<file path="config.mk">
export PLATFORM = ihp-sg13g2
export DESIGN_NAME = rob_multi_commit
export DESIGN_NICKNAME = d
export VERILOG_FILES = /design/src/rtl/mips_core_pkg.sv /design/src/rtl/rob_commit_select.sv /design/src/rtl/rob_multi_commit.sv
export SDC_FILE = /design/constraint.sdc
export NUM_CORES = 2
export LEC_CHECK = 0
export BUFFER_PORTS_ARGS = -buffer_cell sg13g2_buf_2
export CORE_MARGIN = 20
export CORE_UTILIZATION = 37
export DETAILED_ROUTE_END_ITERATION = 8
export GPL_ROUTABILITY_DRIVEN = 1
export HOLD_SLACK_MARGIN = 0.05
export PLACE_DENSITY = 0.55
export SLEW_MARGIN = 20
export SYNTH_ARGS = -nofsm -noshare
export SYNTH_HDL_FRONTEND = slang
export SYNTH_SLANG_ARGS = --single-unit
</file>
<file path="constraint.sdc">
create_clock -name clk -period 23.6 [get_ports clk]
set_clock_uncertainty 0.15 [all_clocks]
set_input_delay 2.36 -clock clk [delete_from_list [all_inputs] [get_ports clk]]
set_output_delay 2.36 -clock clk [all_outputs]
set_load 0.02 [all_outputs]
</file>
<file path="src/rtl/mips_core_pkg.sv">
// Shared core definitions: reorder-buffer instruction classes, entry layout and defaults.
package mips_core_pkg;

    localparam int unsigned ROB_DEPTH     = 16;
    localparam int unsigned ROB_COMMIT_W  = 2;
    localparam int unsigned ROB_DATA_W    = 32;
    localparam int unsigned ROB_ADDR_W    = 16;
    localparam int unsigned ROB_PREG_BITS = 6;

    typedef enum logic [1:0] {
        BR  = 2'd0,
        JU  = 2'd1,
        ST  = 2'd2,
        REG = 2'd3
    } rob_inst_t;

    typedef struct packed {
        logic                     valid;
        logic                     ready;
        rob_inst_t                itype;
        logic                     jump_reg;
        logic [ROB_PREG_BITS-1:0] preg;
        logic [4:0]               lreg;
        logic [ROB_DATA_W-1:0]    value;
        logic [ROB_ADDR_W-1:0]    addr;
    } rob_entry_t;

endpackage

</file>
<file path="src/rtl/rob_commit_select.sv">
// Retire-group selection over the ROB head window: in-order ready prefix, one
// predictor update, at most one store, and store back-pressure.
module rob_commit_select
    import mips_core_pkg::*;
#(
    parameter int unsigned COMMIT_W = ROB_COMMIT_W
) (
    input  logic [COMMIT_W-1:0]      win_valid,
    input  logic [COMMIT_W-1:0]      win_ready,
    input  logic [COMMIT_W-1:0][1:0] win_type,
    input  logic [COMMIT_W-1:0]      win_jump_reg,
    input  logic                     mem_stall,
    output logic [COMMIT_W-1:0]      retire_mask
);

    logic stop;
    logic st_seen;

    always_comb begin
        retire_mask = '0;
        stop        = 1'b0;
        st_seen     = 1'b0;
        for (int unsigned i = 0; i < COMMIT_W; i++) begin
            if (!stop) begin
                if (!(win_valid[i] && win_ready[i])) begin
                    stop = 1'b1;
                end else if (rob_inst_t'(win_type[i]) == ST && (st_seen || mem_stall)) begin
                    stop = 1'b1;
                end else begin
                    retire_mask[i] = 1'b1;
                    if (rob_inst_t'(win_type[i]) == ST)
                        st_seen = 1'b1;
                    // a branch or jump-register closes the group after itself
                    if (rob_inst_t'(win_type[i]) == BR || win_jump_reg[i])
                        stop = 1'b1;
                end
            end
        end
    end

endmodule

</file>
<file path="src/rtl/rob_multi_commit.sv">
// Reorder buffer with single dispatch, multi-wide in-order commit, multi-port
// result write-back, store port, partial squash by branch tag and full flush.
module rob_multi_commit
    import mips_core_pkg::*;
#(
    parameter int unsigned DEPTH     = ROB_DEPTH,
    parameter int unsigned COMMIT_W  = ROB_COMMIT_W,
    parameter int unsigned CDB_PORTS = 2,
    parameter int unsigned DATA_W    = ROB_DATA_W,
    parameter int unsigned ADDR_W    = ROB_ADDR_W,
    parameter int unsigned PREG_BITS = ROB_PREG_BITS,
    parameter int unsigned TAG_W     = $clog2(DEPTH)
) (
    input  logic                          clk,
    input  logic                          rst,
    input  logic                          disp_valid,
    input  logic [1:0]                    disp_type,
    input  logic                          disp_ready_init,
    input  logic                          disp_jump_reg,
    input  logic [PREG_BITS-1:0]          disp_preg,
    input  logic [4:0]                    disp_lreg,
    output logic                          disp_ready,
    output logic [TAG_W-1:0]              disp_tag,
    input  logic [CDB_PORTS-1:0]          cdb_valid,
    input  logic [CDB_PORTS*TAG_W-1:0]    cdb_tag,
    input  logic [CDB_PORTS*DATA_W-1:0]   cdb_data,
    input  logic                          st_valid,
    input  logic [TAG_W-1:0]              st_tag,
    input  logic [ADDR_W-1:0]             st_addr,
    input  logic [DATA_W-1:0]             st_data,
    input  logic                          mem_stall,
    input  logic                          flush_valid,
    input  logic [TAG_W-1:0]              flush_tag,
    input  logic                          full_flush,
    output logic [COMMIT_W-1:0]           commit_valid,
    output logic [COMMIT_W*2-1:0]         commit_type,
    output logic [COMMIT_W-1:0]           commit_jump_reg,
    output logic [COMMIT_W*PREG_BITS-1:0] commit_preg,
    output logic [COMMIT_W*5-1:0]         commit_lreg,
    output logic [COMMIT_W*DATA_W-1:0]    commit_data,
    output logic [COMMIT_W*ADDR_W-1:0]    commit_addr,
    output logic [TAG_W:0]                count,
    output logic                          empty
);

    // Parameterised form of rob_entry_t so non-default widths stay consistent.
    typedef struct packed {
        logic                 valid;
        logic                 ready;
        rob_inst_t            itype;
        logic                 jump_reg;
        logic [PREG_BITS-1:0] preg;
        logic [4:0]           lreg;
        logic [DATA_W-1:0]    value;
        logic [ADDR_W-1:0]    addr;
    } entry_t;

    entry_t                    mem [DEPTH];
    logic [TAG_W:0]            rd_ptr, wr_ptr;
    logic [TAG_W-1:0]          rd_idx, wr_idx;
    logic                      full, disp_fire;
    logic [TAG_W-1:0]          flush_off;
    logic [TAG_W:0]            flush_wr;
    logic [DEPTH-1:0]          squash;
    logic [TAG_W-1:0]          win_idx [COMMIT_W];
    logic [COMMIT_W-1:0]       win_valid, win_ready, win_jump_reg;
    logic [COMMIT_W-1:0][1:0]  win_type;
    logic [COMMIT_W-1:0]       retire_mask;
    logic [TAG_W:0]            n_commit;
    logic [TAG_W-1:0]          cdb_idx [CDB_PORTS];
    logic [CDB_PORTS-1:0]      cdb_hit;
    logic                      st_hit;

    assign rd_idx     = rd_ptr[TAG_W-1:0];
    assign wr_idx     = wr_ptr[TAG_W-1:0];
    assign full       = (rd_ptr[TAG_W] != wr_ptr[TAG_W]) && (rd_idx == wr_idx);
    assign empty      = (rd_ptr == wr_ptr);
    assign count      = wr_ptr - rd_ptr;
    assign disp_ready = !full;
    assign disp_tag   = wr_idx;
    assign disp_fire  = disp_valid && disp_ready && !flush_valid && !full_flush;

    // Squash everything strictly younger than the branch, by distance from the head.
    always_comb begin
        flush_off = flush_tag - rd_idx;
        flush_wr  = rd_ptr + {1'b0, flush_off} + (TAG_W+1)'(1);
        for (int unsigned j = 0; j < DEPTH; j++)
            squash[j] = flush_valid && ((TAG_W'(j) - rd_idx) > flush_off);
    end

    always_comb begin
        for (int unsigned p = 0; p < CDB_PORTS; p++) begin
            cdb_idx[p] = cdb_tag[p*TAG_W +: TAG_W];
            cdb_hit[p] = cdb_valid[p] && mem[cdb_idx[p]].valid && !squash[cdb_idx[p]];
        end
        st_hit = st_valid && mem[st_tag].valid && !squash[st_tag];
    end

    always_comb begin
        for (int unsigned i = 0; i < COMMIT_W; i++) begin
            win_idx[i]      = rd_idx + TAG_W'(i);
            win_valid[i]    = mem[win_idx[i]].valid && !squash[win_idx[i]];
            win_ready[i]    = mem[win_idx[i]].ready;
            win_type[i]     = mem[win_idx[i]].itype;
            win_jump_reg[i] = mem[win_idx[i]].jump_reg;
            commit_type[i*2 +: 2]                = mem[win_idx[i]].itype;
            commit_jump_reg[i]                   = mem[win_idx[i]].jump_reg;
            commit_preg[i*PREG_BITS +: PREG_BITS] = mem[win_idx[i]].preg;
            commit_lreg[i*5 +: 5]                = mem[win_idx[i]].lreg;
            commit_data[i*DATA_W +: DATA_W]      = mem[win_idx[i]].value;
            commit_addr[i*ADDR_W +: ADDR_W]      = mem[win_idx[i]].addr;
        end
    end

    rob_commit_select #(
        .COMMIT_W (COMMIT_W)
    ) u_commit_select (
        .win_valid    (win_valid),
        .win_ready    (win_ready),
        .win_type     (win_type),
        .win_jump_reg (win_jump_reg),
        .mem_stall    (mem_stall),
        .retire_mask  (retire_mask)
    );

    always_comb begin
        n_commit = '0;
        for (int unsigned i = 0; i < COMMIT_W; i++)
            n_commit = n_commit + (TAG_W+1)'(retire_mask[i]);
    end

    assign commit_valid = full_flush ? '0 : retire_mask;

    // Later writes in this block take precedence: CDB, store, retire, squash, dispatch.
    always_ff @(posedge clk or posedge rst) begin
        if (rst) begin
            rd_ptr <= '0;
            wr_ptr <= '0;
            for (int unsigned j = 0; j < DEPTH; j++)
                mem[j] <= '0;
        end else if (full_flush) begin
            rd_ptr <= '0;
            wr_ptr <= '0;
            for (int unsigned j = 0; j < DEPTH; j++)
                mem[j] <= '0;
        end else begin
            for (int unsigned p = 0; p < CDB_PORTS; p++) begin
                if (cdb_hit[p]) begin
                    mem[cdb_idx[p]].value <= cdb_data[p*DATA_W +: DATA_W];
                    mem[cdb_idx[p]].ready <= 1'b1;
                end
            end
            if (st_hit) begin
                mem[st_tag].addr  <= st_addr;
                mem[st_tag].value <= st_data;
                mem[st_tag].ready <= 1'b1;
            end
            for (int unsigned i = 0; i < COMMIT_W; i++) begin
                if (retire_mask[i]) begin
                    mem[win_idx[i]].valid <= 1'b0;
                    mem[win_idx[i]].ready <= 1'b0;
                end
            end
            for (int unsigned j = 0; j < DEPTH; j++) begin
                if (squash[j]) begin
                    mem[j].valid <= 1'b0;
                    mem[j].ready <= 1'b0;
                end
            end
            if (disp_fire) begin
                mem[wr_idx] <= '{valid: 1'b1, ready: disp_ready_init,
                                 itype: rob_inst_t'(disp_type), jump_reg: disp_jump_reg,
                                 preg: disp_preg, lreg: disp_lreg, value: '0, addr: '0};
            end
            rd_ptr <= rd_ptr + n_commit;
            if (flush_valid)
                wr_ptr <= flush_wr;
            else if (disp_fire)
                wr_ptr <= wr_ptr + (TAG_W+1)'(1);
        end
    end

endmodule

</file>
==> flow_summary.yaml <==
setup_path:
  max_stage_delay_ns: 0.49
  crit_type: "in2out"
  cp-start-kind: "primary input"
  cp.required_ns: 21.09
  reg2reg_slack_ns: 18.38
  cp.arrival_ns: 4.63
  cp_num_buf_inv: 6
  slowest_stage: "a221oi_1"
  crit_family: "compound AO/OA/AOI/OAI gates"
  worstPathCellList: "buf_2 > buf_1 > buf_1 > buf_1 > buf_1 > or2_1 > a22oi_1 > a221oi_1 > a21oi_1 > a221oi_1 > o21ai_1 > nand3_1 > nor2_1 > buf_2"
  cp-end-kind: "primary output"
  cp_max_fo: 8
  critPathMostFrequentCell: "buf_1"
floorplan:
  io_pins: 289
  start_util_pct: 37.23
  die_w_um: 636.9
  rows: 157
  coreArea_mm2: 0.3541
  taps: 0
  die_h_um: 636.9
  dieArea_mm2: 0.4056
clock_tree:
  clkSinkCount: 1034
  insertion_delay_ns: 0.45
  htreeDepth: 5
  path_clk_slew_ns: 0.02
  cts_tree: "done"
  clockRootBuffer: "buf_16"
  post_cts_resize_count: 0
  postCtsSetupRepairBufs: 0
  cts_buffers: 179
  hold_buffers: 0
  cts_buffer_depth: 4
power:
  power_mw: 4.311
  ir_drop_v: 0.001825
  power_density_mw_per_mm2: 30.76
  p_leak_nw: 14100
drt:
  wl_metal3_mm: 185.6
  drt-total-wl_mm: 396.0
  wire_per_inst_um: 49.70
  via_count: 63370
  dr.pass1.iters: 5
  drtIter0Drc: 5057
  wl_metal2_mm: 179.4
  route.detailed.drc: 0
  ant_nets: 0
  via_per_inst: 7.953
  dr_wl_metal4_mm: 27.47
timing:
  fanout_violations: 1
  hold_violations: 0
  final_max_slew_viol_count: 0
  setup_violations: 0
  setup_tns_ns: 0
  final.min_clock_period_ns: 7.139
  finalCritPeriodShare_pct: 30.25
  max-slew-margin-rel_pct: 38.95
  fmax_mhz: 140.1
  worst_hold_slack_ns: 0.1546
  tightest_slew_ns: 1.531
  grt_setup_unrepaired: "no"
synthesis:
  synthTopCellsByArea: "dfrbpq_1, mux4_1, o21ai_1"
  synth.avg_cell_area_um2: 18.00
  synth_sequential_area_ratio_pct: 38.43
  yosysWarningCount: 1
  yosysTopAreaCellShare_pct: 38.43
  synth_area_mm2: 0.1318
  syn-num-nets: 7477
  ys_types: 42
  syn_inst: 7325
  yosys.area.top_type: "dfrbpq_1"
  synth_seq_cells: 1034
finish:
  fin_util_pct: 39.58
  drive_above_1_share_pct: 7.760
  fin_nets: 8114
  final_cell_mix: "buf_1, o21ai_1, dfrbpq_1"
  fin_cells: 7968
  final_common_cell: "buf_1"
  syn2layout_area_growth_pct: 6.307
status:
  status: "complete, but fails checks"
  violations: "max-fanout violations"
placed_design:
  placedCellCount: 7781
  place.gp.congestion: 0.5535
  port_buffers: 288
  hpwl_mm: 311.5
global_routing:
  grt-ovfl-total: 0
  grt_pass1_wl_mm: 555.3
  grt_pass1_vias: 63520
  grt_usage_pct: 12.10
  grt_start_max_net_pins: 17
  grt_antenna_before_repair: 15
flow_run:
  max-cap-violations: 0
worst_hold_path:
  hp-class: "reg2reg"
## area by class of cell
class	count	area, um2
clock buffer	183	8257
fill	21620	213900
timing repair buffer	1555	11810
antenna	4	21.77
inverter	96	531.6
multi-input combinational	5096	68860
sequential	1034	50650
## worst min-delay path, delay by kind of cell, from the launching register on
family,cells,cell delay [ns]
and+or+nand+nor,1,0.04
DFF,1,0.18
AOI/OAI and AO/OA,1,0.05
## per-layer routing
| layer | vias to the layer above | share of wire (%) | GRT usage [%] |
|---|---|---|---|
| Metal4 | 168 | 6.9 | 1.323 |
| Metal1 | 29200 | - | - |
| Metal5 | - | 0.89 | 0.2708 |
| Metal3 | 2905 | 47 | 20.77 |
| Metal2 | 31100 | 45 | 26.61 |
## metrics by stage
stage	setup WS [ns]	area, um2
final	16.46	140100
after global routing	16.20	140100
after CTS	16.44	140100
after detailed placement	16.45	131900
after global placement	16.44	131900
after floorplan	3.573	131800
## synth_stat cells (all sizes together)
cell type	n
o21ai	1121
buf	1098
dfrbpq	1034
nand2	979
mux4	635
mux2	366
nand2b	355
a21oi	311
a221oi	309
nor2	259
nand3	217
nor2b	161
inv	96
and2	89
a22oi	58
nor3	41
a21o	38
xnor2	28
and3	25
nor4	24
nand4	23
and4	13
or2	13
nand3b	11
xor2	9
or3	6
or4	5
dlygate4sd2	1
## power by group
group | switching, mW | internal (mW)
combinational | 0.140 | 0.0487
clock | 0.601 | 1.12
sequential | 0.00370 | 2.38
## registers in the layout, summed over array words and instances, names as in the netlist
signal and flops:
rd_ptr 5, wr_ptr 5, mem 1024
## cell families after synthesis
kind of cell    count (synthesis)  share of synthesized area, %
buf+inv                      1195                         9.335
compound gates               1837                         14.13
mux                          1001                         23.39
flops                        1034                         38.43
xor+xnor                       37                        0.4074
simple gates                 2221                         14.31
## worst paths after layout
path                                      start  cells after the start                   end
max                                flush_tag[2]                     14       commit_valid[1]
min                        mem[443]$_DFFE_PP0P_                      2  mem[443]$_DFFE_PP0P_
max reg2reg                 rd_ptr[3]$_DFF_PP0_                     16    mem[483]$_DFF_PP0_
min reg2reg                mem[443]$_DFFE_PP0P_                      2  mem[443]$_DFFE_PP0P_
max in group asynchronous                   rst                     14    mem[801]$_DFF_PP0_
min in group asynchronous                   rst                      3  mem[441]$_DFFE_PP0P_
(Power assumes the default switching activity.)
